===== src/rtl/alu_pkg.sv =====
// Shared ALU definitions: control codes driven to the ALU, alu_op encodings
// from decode, and the R-type funct values the ALU control understands.
package alu_pkg;

  // ALU control codes
  localparam logic [2:0] ALU_ADD = 3'b010;
  localparam logic [2:0] ALU_SUB = 3'b110;
  localparam logic [2:0] ALU_AND = 3'b000;
  localparam logic [2:0] ALU_OR  = 3'b001;
  localparam logic [2:0] ALU_SLT = 3'b111;

  // alu_op encodings produced by the main decoder
  typedef enum logic [1:0] {
    ALU_OP_ADD   = 2'b00,
    ALU_OP_SUB   = 2'b01,
    ALU_OP_RTYPE = 2'b10,
    ALU_OP_SLT   = 2'b11
  } alu_op_e;

  // Supported R-type funct fields
  localparam logic [5:0] FUNCT_ADD = 6'b100000;
  localparam logic [5:0] FUNCT_SUB = 6'b100010;
  localparam logic [5:0] FUNCT_AND = 6'b100100;
  localparam logic [5:0] FUNCT_OR  = 6'b100101;
  localparam logic [5:0] FUNCT_SLT = 6'b101010;

endpackage


===== src/rtl/alu_control_decode.sv =====
// Combinational ALU control decode: maps alu_op/funct to a 3-bit ALU control
// code and flags R-type instructions whose funct is not supported. Unsupported
// functs fall back to ADD so the ALU always sees a defined operation.
module alu_control_decode
  import alu_pkg::*;
(
  input  logic [1:0] alu_op,
  input  logic [5:0] funct,
  output logic [2:0] control,
  output logic       illegal
);

  // Decode alu_op first, then funct for R-type
  always_comb begin
    control = ALU_ADD;
    illegal = 1'b0;
    case (alu_op_e'(alu_op))
      ALU_OP_ADD: control = ALU_ADD;
      ALU_OP_SUB: control = ALU_SUB;
      ALU_OP_SLT: control = ALU_SLT;
      ALU_OP_RTYPE: begin
        case (funct)
          FUNCT_ADD: control = ALU_ADD;
          FUNCT_SUB: control = ALU_SUB;
          FUNCT_AND: control = ALU_AND;
          FUNCT_OR:  control = ALU_OR;
          FUNCT_SLT: control = ALU_SLT;
          default: begin
            control = ALU_ADD;
            illegal = 1'b1;
          end
        endcase
      end
      default: control = ALU_ADD;
    endcase
  end

endmodule


===== src/rtl/id_ex_stage.sv =====
// ID/EX pipeline register. Holds one decoded instruction, registers its ALU
// control code, and presents forwarded operands to the ALU.
// Optional feature macro: ID_EX_STALL_COUNT_EN adds a saturating 16-bit
// stall_count output (cycles with out_valid && !out_ready).
//
// Handshake: a transfer happens on a rising edge where valid && ready are both
// high. in_ready = !out_valid || out_ready, so a new entry may replace the held
// one in the same cycle it is consumed. While out_valid && !out_ready the held
// entry is frozen. flush drops the held entry and blocks capture that cycle
// without changing in_ready.
module id_ex_stage
  import alu_pkg::*;
#(
  parameter int DATA_WIDTH     = 32,
  parameter int REG_ADDR_WIDTH = 5
) (
  input  logic                      clk,
  input  logic                      rst_n,
  input  logic                      flush,
  input  logic                      in_valid,
  output logic                      in_ready,
  input  logic [1:0]                in_alu_op,
  input  logic [5:0]                in_funct,
  input  logic [DATA_WIDTH-1:0]     in_rs_data,
  input  logic [DATA_WIDTH-1:0]     in_rt_data,
  input  logic [DATA_WIDTH-1:0]     in_imm,
  input  logic                      in_alu_src,
  input  logic [REG_ADDR_WIDTH-1:0] in_rs_addr,
  input  logic [REG_ADDR_WIDTH-1:0] in_rt_addr,
  input  logic [REG_ADDR_WIDTH-1:0] in_rd_addr,
  input  logic                      in_reg_write,
  input  logic                      exmem_reg_write,
  input  logic [REG_ADDR_WIDTH-1:0] exmem_rd,
  input  logic [DATA_WIDTH-1:0]     exmem_result,
  input  logic                      memwb_reg_write,
  input  logic [REG_ADDR_WIDTH-1:0] memwb_rd,
  input  logic [DATA_WIDTH-1:0]     memwb_data,
  output logic                      out_valid,
  input  logic                      out_ready,
  output logic [DATA_WIDTH-1:0]     operand_a,
  output logic [DATA_WIDTH-1:0]     operand_b,
  output logic [2:0]                control_signal,
  output logic [REG_ADDR_WIDTH-1:0] out_rd_addr,
  output logic                      out_reg_write,
`ifdef ID_EX_STALL_COUNT_EN
  output logic [15:0]               stall_count,
`endif
  output logic                      illegal_funct
);

  logic                      valid_q;
  logic [2:0]                control_q;
  logic                      illegal_q;
  logic [DATA_WIDTH-1:0]     rs_data_q;
  logic [DATA_WIDTH-1:0]     rt_data_q;
  logic [DATA_WIDTH-1:0]     imm_q;
  logic                      alu_src_q;
  logic [REG_ADDR_WIDTH-1:0] rs_addr_q;
  logic [REG_ADDR_WIDTH-1:0] rt_addr_q;
  logic [REG_ADDR_WIDTH-1:0] rd_addr_q;
  logic                      reg_write_q;

  logic [2:0]                dec_control;
  logic                      dec_illegal;
  logic                      capture;
  logic [DATA_WIDTH-1:0]     fwd_a;
  logic [DATA_WIDTH-1:0]     fwd_b;

  alu_control_decode u_alu_control_decode (
    .alu_op  (in_alu_op),
    .funct   (in_funct),
    .control (dec_control),
    .illegal (dec_illegal)
  );

  assign in_ready = !valid_q || out_ready;
  assign capture  = in_valid && in_ready && !flush;

  // Pipeline register: reset, then flush, then capture, then drain on out_ready
  always_ff @(posedge clk) begin
    if (!rst_n) begin
      valid_q     <= 1'b0;
      control_q   <= ALU_ADD;
      illegal_q   <= 1'b0;
      rs_data_q   <= '0;
      rt_data_q   <= '0;
      imm_q       <= '0;
      alu_src_q   <= 1'b0;
      rs_addr_q   <= '0;
      rt_addr_q   <= '0;
      rd_addr_q   <= '0;
      reg_write_q <= 1'b0;
    end else if (flush) begin
      valid_q <= 1'b0;
    end else if (capture) begin
      valid_q     <= 1'b1;
      control_q   <= dec_control;
      illegal_q   <= dec_illegal;
      rs_data_q   <= in_rs_data;
      rt_data_q   <= in_rt_data;
      imm_q       <= in_imm;
      alu_src_q   <= in_alu_src;
      rs_addr_q   <= in_rs_addr;
      rt_addr_q   <= in_rt_addr;
      rd_addr_q   <= in_rd_addr;
      reg_write_q <= in_reg_write;
    end else if (out_ready) begin
      valid_q <= 1'b0;
    end
  end

  // Forwarding muxes: EX/MEM wins over MEM/WB; register 0 is never forwarded
  always_comb begin
    fwd_a = rs_data_q;
    if (exmem_reg_write && (exmem_rd == rs_addr_q) && (rs_addr_q != '0))
      fwd_a = exmem_result;
    else if (memwb_reg_write && (memwb_rd == rs_addr_q) && (rs_addr_q != '0))
      fwd_a = memwb_data;

    fwd_b = rt_data_q;
    if (exmem_reg_write && (exmem_rd == rt_addr_q) && (rt_addr_q != '0))
      fwd_b = exmem_result;
    else if (memwb_reg_write && (memwb_rd == rt_addr_q) && (rt_addr_q != '0))
      fwd_b = memwb_data;
  end

  assign out_valid      = valid_q;
  assign operand_a      = fwd_a;
  assign operand_b      = alu_src_q ? imm_q : fwd_b;
  assign control_signal = control_q;
  assign out_rd_addr    = rd_addr_q;
  assign out_reg_write  = reg_write_q && valid_q;
  assign illegal_funct  = illegal_q && valid_q;

`ifdef ID_EX_STALL_COUNT_EN
  logic [15:0] stall_cnt_q;

  // Count back-pressured cycles, saturating; only reset clears it
  always_ff @(posedge clk) begin
    if (!rst_n)
      stall_cnt_q <= '0;
    else if (valid_q && !out_ready && (stall_cnt_q != 16'hFFFF))
      stall_cnt_q <= stall_cnt_q + 16'd1;
  end

  assign stall_count = stall_cnt_q;
`endif

endmodule


===== config.mk =====
export PLATFORM = ihp-sg13g2
export DESIGN_NAME = id_ex_stage
export DESIGN_NICKNAME = d
export VERILOG_FILES = /design/src/rtl/alu_pkg.sv /design/src/rtl/alu_control_decode.sv /design/src/rtl/id_ex_stage.sv
export SDC_FILE = /design/constraint.sdc
export NUM_CORES = 1
export LEC_CHECK = 0
export BUFFER_PORTS_ARGS = -buffer_cell sg13g2_buf_1
export CAP_MARGIN = 0
export CORE_MARGIN = 20
export CORE_UTILIZATION = 52
export DETAILED_ROUTE_END_ITERATION = 16
export PLACE_DENSITY = 0.82
export REMOVE_ABC_BUFFERS = 1
export SETUP_SLACK_MARGIN = 0.3
export SYNTH_ARGS = -nofsm -noshare
export SYNTH_HDL_FRONTEND = slang
export SYNTH_SLANG_ARGS = --single-unit

===== constraint.sdc =====
create_clock -name clk -period 1.3 [get_ports clk]
set_clock_uncertainty 0.05 [all_clocks]
set_input_delay 0.13 -clock clk [delete_from_list [all_inputs] [get_ports clk]]
set_output_delay 0.13 -clock clk [all_outputs]
set_load 0.02 [all_outputs]

==> run summary, run 1 <==
Row count: 41
DP HPWL: 27.41 mm
Share of the synthesized area in the top cell type: 0.4415
Die Span Y: 198.7 um
Synth area leader: dfrbpq_1
Placed cell count: 1314
Sequential area share after synthesis: 0.4415
Main synth FF type: dfrbpq_1
H-tree levels: 5
Num ports: 278
Simple-gate portion of the synthesized area: 0.1922
Synth Cell Area: 13090 um2
Run Error: [ERROR DPL-0038] Utilization greater than 100%, impossible to legalize
Initial core utilization: 0.5334
Fail Step: 5_1_grt
Post-synthesis mux area share: 0.1344
Synth Instances: 846
Critical endpoint after global-route timing repair: operand_b[20]
Syn Area/Cell: 15.48 um2
Global placement routability congestion: 0.6132
XOR/XNOR Fraction of Synth Area: 0.02217
Netlist cell types: 25
Top cells by area, synth: dfrbpq_1 44%, mux2_1 13%, a21oi_1 10%, nand2b_1 10%, nand2_1 6.4%
Largest family of logic cells by synthesized area: simple AND/OR/NAND/NOR gates
Yosys reg bits: 118
CTS Buffer Depth: 3
Number of port buffers: 277
Compound-Gate Fraction of Synth Area: 0.1275
Largest net degree at the start of global routing: 17
Outcome: aborted with a tool error
Ys Warns: 1
CTS buffer count: 49
Dpl cell area: 16680 um2
Die X-Extent: 198.7 um
Clock sinks: 118
Clock root cell: buf_8
Worst EP kind: output port
cell usage after synthesis, types with 4 or more instances:
| cell | count |
|---|---|
| mux2_1 | 97 |
| nand4_1 | 5 |
| xnor2_1 | 10 |
| nand2_1 | 115 |
| nor2b_1 | 5 |
| nor2_1 | 5 |
| inv_1 | 68 |
| a21oi_1 | 149 |
| o21ai_1 | 35 |
| nor3_1 | 6 |
| dfrbpq_1 | 118 |
| nand2b_1 | 148 |
| buf_1 | 23 |
| buf_8 | 4 |
| xor2_1 | 10 |
| buf_2 | 27 |
| buf_4 | 4 |
cells by family after synthesis:
family                    after synthesis
buffers and inverters                 129
xor gates and xnor gates               20
and+or+nand+nor                       297
muxes                                  97
other                                   1
AOI/OAI and AO/OA                     184
DFF                                   118
through the flow:
stage          utilization  worst slack, ps
4_1_cts             0.9494           -547.9
3_5_place_dp        0.6795           -256.0
3_3_place_gp        0.6795           -175.3
2_1_floorplan            -            -5745
what timing repair did:
item,in CTS
setup endpoints to repair,182
hold buffers,121
setup buffers,22
gates resized for setup,404
hold endpoints to repair,117
pin swaps,125
==> inputs of run 2 (changes only) <==
Settings changed: CORE_UTILIZATION 52 to 40, PLACE_DENSITY 0.82 to default, PLACE_DENSITY_LB_ADDON from default to 0.15, SETUP_SLACK_MARGIN 0.3 to default.
==> run summary, run 2 <==
Measured slew at the worst slew-check pin: 183.3 ps
First-pass GRT wire length: 56.90 mm
CP Cell Sequence: buf_8 -> xnor2_1 -> nand4_1 -> or4_1 -> buf_8 -> buf_16 -> o21ai_1 -> a21oi_2 -> buf_8
Commonest non-fill, non-tap cells in the layout: 288 x buf_1, 148 x nand2b_1, 128 x a21oi_1, 121 x dlygate4sd3_1, 118 x tiehi
Vias in the first global route: 8166
Non-filler cells, final: 1509
Worst-path clk slew: 20 ps
Commonest non-fill, non-tap cell in the layout: buf_1
Comb pwr share: 0.126
Net Sw Frac: 0.1851
Worst reg2reg startpoint: out_valid
Layout Nets: 1703
Top Registers: imm_q x32, rs_data_q x32, rt_data_q x32
Critical Path AT: 1680 ps
Max_cap viols: 0
CP Launch Type: flop
Diode count: 0
Outcome: finished with violations
Filler Cell Count: 1546
Post-Route WL: 37.92 mm
Final setup fails: 64
CP Class: reg -> out
Post-route setup TNS: -32200 ps
CTS tree: built
Crit end category: output port
Syn Area/Cell: 15.48 um2 (unchanged)
Crit path buf inv count: 4
Largest net degree at the start of global routing: 17
Max IR drop VDD: 8469 uV
Share of layout cells above drive strength 1: 0.1498
Worst-skew pair later-pin latency: 370 ps
Share of the synthesized area in the top cell type: 0.4415 (unchanged)
Num ports: 278 (unchanged)
Routed via count: 7611
Area Overhead vs Synth: 64.45%
Placed cell count: 1313 (-0.076%)
CP max FO: 6
Synth area leader: dfrbpq_1
CTS buffer count: 49 (unchanged)
Antenna violations before repair: 0
Most common cell in the netlist: a21oi_1
Initial core utilization: 0.4084 (-0.1250)
Max-slew headroom: 0.9269
Failing checks: fanout limit, setup timing
Antenna Nets Post-Route: 0
DR iter-0 viols: 253
Clock root cell: buf_8
Main synth FF type: dfrbpq_1
DRC Markers: 0
Netlist cell types: 25 (unchanged)
Core area: 32060 um2
Hold WC Path Type: in -> reg
Max-fanout violation count: 1
Tcrit/Tclk final: 1.430
Avg WL per Cell: 25.13 um
Clock power frac: 0.436
Most common library cells after synthesis: 149 x a21oi_1, 148 x nand2b_1, 118 x dfrbpq_1, 115 x nand2_1, 97 x mux2_1
Crit-path slowest cell: or4_1
Die area: 48810 um2
Top cells by area, synth: dfrbpq_1 44%, mux2_1 13%, a21oi_1 10%, nand2b_1 10%, nand2_1 6.4%
HP Start: in_funct[3]
Ys Warns: 1 (unchanged)
Worst EP required: 1120 ps
Final hold vios: 0
Die Span Y: 220.9 um (+11%)
Tot Pwr: 11.81 mW
Sequential area share after synthesis: 0.4415 (unchanged)
Fin crit period: 1859 ps
Total grt overflow: 0
GRT Util Overall: 0.1019
H-tree levels: 5 (unchanged)
Yosys reg bits: 118 (unchanged)
CTS Buffer Depth: 3 (unchanged)
Clock sinks: 118 (unchanged)
Row count: 47 (+15%)
P_int: 9.626 mW
Vias per inst: 5.044
Seq pwr share: 0.438
Setup crit start: rt_addr_q[1]
Post-route worst setup slack: -559.3 ps
Synth Instances: 846 (unchanged)
Leak Pwr: 854.6 nW
Slowest stage delay, CP: 270 ps
Crit path max-delay family: simple AND/OR/NAND/NOR gates
Crit path top cell by count: buf_8
Sw Pwr: 2.187 mW
N_taps: 0
Drt first pass iters: 4
Fin Hold WS: 34.20 ps
Synth Cell Area: 13090 um2 (unchanged)
Die X-Extent: 220.9 um (+11%)
Pwr/cell area: 548.6 nW/um2
Place WS: -182.3 ps (+73.72 ps)
Number of port buffers: 277 (unchanged)
RSZ-0062 raised after global routing: true
DP HPWL: 28.31 mm (+3.3%)
Global placement routability congestion: 0.5811 (-5.2%)
Slew Limit Fails: 0
Top achievable clock speed: 0.5378 GHz
run 2: cell counts after synthesis:
Identical to the previous run, type by type.
run 2: repair_timing:
action,4_1_cts,5_1_grt
hold buffers,121,0
setup buffers,8,10
resized for setup,131,46
pin swaps,33,14
endpoints found under the hold margin,118,0
setup endpoints to repair,68,82
run 2: cells by family (layout without fill, tap and decap cells):
logic type	Yosys count	after routing	synth area share
XOR/XNOR	20	20	0.02217
AND/OR/NAND/NOR	297	297	0.1922
other	1	118	0.0005542
multiplexers	97	97	0.1344
flip-flops	118	118	0.4415
buffers and inverters	129	675	0.08175
AO/OA/AOI/OAI	184	184	0.1275
run 2: path summary, 6_finish.rpt:
path / endpoint / slack [ps] / depth (start not counted)
worst min-delay path: control_signal[1] / 30 / 5
worst max register to register: rs_data_q[17] / 100 / 7
worst max-delay path: operand_b[19] / -560 / 9
worst min register to register: imm_q[2] / 250 / 2
run 2: cell type report:
type | count | area (um2) | share of cell area
flip-flops and latches | 118 | 5793 | 0.2690
repair buffers | 548 | 6555 | 0.3044
clock buffers | 49 | 1504 | 0.06985
multi-input cells | 598 | 6399 | 0.2972
clock inverters | 10 | 54.43 | 0.002528
tie cells | 118 | 856.4 | 0.03977
inverters | 68 | 370.1 | 0.01719
run 2: power by group through the flow:
stage,Sequential (mW),Clock [mW],Combinational [mW]
after global placement,5.20,0,1.03
after floorplan,5.20,0,0.857
after detailed placement,5.21,0,1.05
after CTS,5.17,5.19,1.41
final,5.17,5.15,1.49
after global routing,5.18,5.39,1.62
run 2: layer usage:
| metal | track usage | routed length (um) | vias up |
|---|---|---|---|
| Metal1 | - | - | 4065 |
| Metal2 | 0.2516 | 19950 | 3417 |
| Metal3 | 0.1636 | 17090 | 129 |
| Metal4 | 0.002000 | 872 | 0 |
| Metal5 | 0 | 0 | - |
run 2: worst reg2reg max path, delay by kind of cell, from the launching register on:
| family | cells | stage delay [ps] |
|---|---|---|
| AOI/OAI and AO/OA | 1 | 70 |
| DFF | 1 | 200 |
| buffers and inverters | 3 | 370 |
| and+or+nand+nor | 3 | 390 |
run 2: metrics by stage:
step                      cell area [um2]    util
after floorplan                     13240       -
after global placement              16690  0.5205
after detailed placement            16700  0.5209
after CTS                           21040  0.6561
after global routing                21530  0.6716
final                               21530  0.6716
(Power assumes the default switching activity.)
==> inputs of run 3 (changes only) <==
Settings changed: HOLD_SLACK_MARGIN from default to 0.05.
==> run summary, run 3 (same netlist as run 2, synthesis figures left out) <==
Die Span Y: 220.9 um (unchanged)
Clock sinks: 118 (unchanged)
Post-route worst setup slack: -558.3 ps (+0.9980 ps)
H-tree levels: 5 (unchanged)
First-pass GRT wire length: 57.03 mm (+0.23%)
Routed via count: 7635 (+0.32%)
Clock power frac: 0.435 (about the same)
Diode count: 0 (unchanged)
Worst Setup EP: operand_b[19]
Placed cell count: 1313 (unchanged)
Pwr/cell area: 547.4 nW/um2 (-0.22%)
Drt first pass iters: 4 (unchanged)
Top achievable clock speed: 0.5381 GHz (about the same)
P_int: 9.629 mW (about the same)
Outcome: finished with violations
Final setup fails: 64 (unchanged)
GRT Util Overall: 0.1022 (+0.0002796)
N_taps: 0 (unchanged)
Fin crit period: 1858 ps (-0.9980 ps)
Avg WL per Cell: 25.20 um (+0.27%)
Hold WC Path Type: in -> reg
Post-Route WL: 38.10 mm (+0.47%)
Commonest non-fill, non-tap cells in the layout: 288 x buf_1, 148 x nand2b_1, 128 x a21oi_1, 124 x dlygate4sd3_1, 118 x tiehi
Max IR drop VDD: 8452 uV (-0.20%)
Worst-path clk slew: 20 ps (about the same)
Core area: 32060 um2 (unchanged)
Footprint of the multi-input gates: 6399 um2 (unchanged)
DRC Markers: 0 (unchanged)
Number of port buffers: 277 (unchanged)
Die X-Extent: 220.9 um (unchanged)
Comb pwr share: 0.127 (about the same)
Dpl cell area: 16700 um2 (unchanged)
Critical Path AT: 1680 ps (about the same)
DR iter-0 viols: 253 (unchanged)
Clock root cell: buf_8
Initial core utilization: 0.4084 (unchanged)
Net Sw Frac: 0.1849 (-0.0002115)
Antenna violations before repair: 0 (unchanged)
Measured slew at the worst slew-check pin: 183.8 ps (+0.4501 ps)
DP HPWL: 28.31 mm (unchanged)
Num ports: 278 (unchanged)
Worst Reg-to-Reg Cells: 7 (unchanged)
Die area: 48810 um2 (unchanged)
Leak Pwr: 853.8 nW (about the same)
Sw Pwr: 2.185 mW (-0.10%)
Top Registers: imm_q x32, rs_data_q x32, rt_data_q x32
Crit end category: output port
Post-route setup TNS: -32130 ps (+65.00 ps)
Slew Limit Fails: 0 (unchanged)
Commonest non-fill, non-tap cell in the layout: buf_1
Setup crit start: rt_addr_q[1]
CP Launch Type: flop
CP Class: reg -> out
Max_cap viols: 0 (unchanged)
Register area: 5793 um2 (unchanged)
Seq pwr share: 0.438 (about the same)
RSZ-0062 raised after global routing: true
Antenna Nets Post-Route: 0 (unchanged)
Finished layout cell area: 21580 um2 (+0.23%)
CTS Buffer Depth: 3 (unchanged)
Row count: 47 (unchanged)
Layout Nets: 1706 (+0.18%)
Max-fanout violation count: 1 (unchanged)
Final hold vios: 0 (unchanged)
Total grt overflow: 0 (unchanged)
Failing checks: fanout limit, setup timing
CTS tree: built
Non-filler cells, final: 1512 (+0.20%)
Filler Cell Count: 1539 (-0.45%)
Largest net degree at the start of global routing: 17 (unchanged)
Reg2reg setup slack: 100 ps (about the same)
CTS buffer count: 49 (unchanged)
Worst EP required: 1120 ps (about the same)
Share of layout cells above drive strength 1: 0.1495 (-0.0002972)
Worst-skew pair later-pin latency: 360 ps (about the same)
Vias per inst: 5.050 (+0.12%)
Area Overhead vs Synth: 64.82%
Tcrit/Tclk final: 1.429 (about the same)
Max-slew headroom: 0.9267 (about the same)
Critical R2R Capture: rs_data_q[17]
Final Core Density: 0.6731 (+0.001528)
Worst reg2reg startpoint: out_valid
Tot Pwr: 11.81 mW (about the same)
Global placement routability congestion: 0.5811 (unchanged)
Vias in the first global route: 8197 (+0.38%)
CP max FO: 6 (unchanged)
## run 3: cell types whose count changed in the layout (fill, tap and decap cells not counted)
cell	delta
dlygate4sd3_1	+3
## run 3: metal layers
| metal | global-route usage | vias up | routed length [um] |
|---|---|---|---|
| Metal5 | 0 | - | 0 |
| Metal4 | 0.001545 | 0 | 748 |
| Metal3 | 0.1634 | 124 | 17120 |
| Metal2 | 0.2536 | 3439 | 20230 |
| Metal1 | - | 4072 | - |
## run 3: what timing repair did
item	CTS	global route
hold buffers	124	0
gates resized for setup	131	46
endpoints found under the hold margin	118	0
setup endpoints to repair	68	81
setup buffers	8	10
pin swaps	33	14
cloned	0	0
## run 3: final cells by class
type | instances | share of cell area
clock buffers | 49 | 0.06969
clock inverters | 10 | 0.002522
inverters | 68 | 0.01715
multi-input cells | 598 | 0.2965
flip-flops and latches | 118 | 0.2684
tie cells | 118 | 0.03968
repair buffers | 551 | 0.3060
## run 3: worst min path at each step
stage                      from                 to  slack (ps)  cells past startpoint
floorplan                 flush          out_valid         140                      1
global placement          flush          out_valid         210                      2
detailed placement        flush          out_valid         220                      2
CTS                 in_funct[4]  control_signal[1]          80                      6
global route        in_funct[4]  control_signal[1]         130                      6
finish                 in_valid           imm_q[5]         120                      6
## run 3: per-stage QoR
step                      setup slack [ps]  hold WS, ps
final                               -558.3        116.1
after global routing                -683.4        126.7
after CTS                           -502.8        80.14
after detailed placement            -182.3        219.2
after global placement              -179.5        213.9
after floorplan                      -5745        138.7
## run 3: power groups by stage
stage                     clock network [mW]  logic [mW]  registers (mW)
after floorplan                            0       0.857            5.20
after global placement                     0        1.03            5.20
after detailed placement                   0        1.05            5.21
after CTS                               5.19        1.41            5.17
after global routing                    5.39        1.62            5.18
final                                   5.14        1.50            5.17
## run 3: critical path, cell delays in order (launching register included)
cell      delay, ps
dfrbpq_2        200
buf_8            80
xnor2_1          90
nand4_1         160
or4_1           270
buf_8           130
buf_16           80
o21ai_1         140
a21oi_2          70
buf_8            90
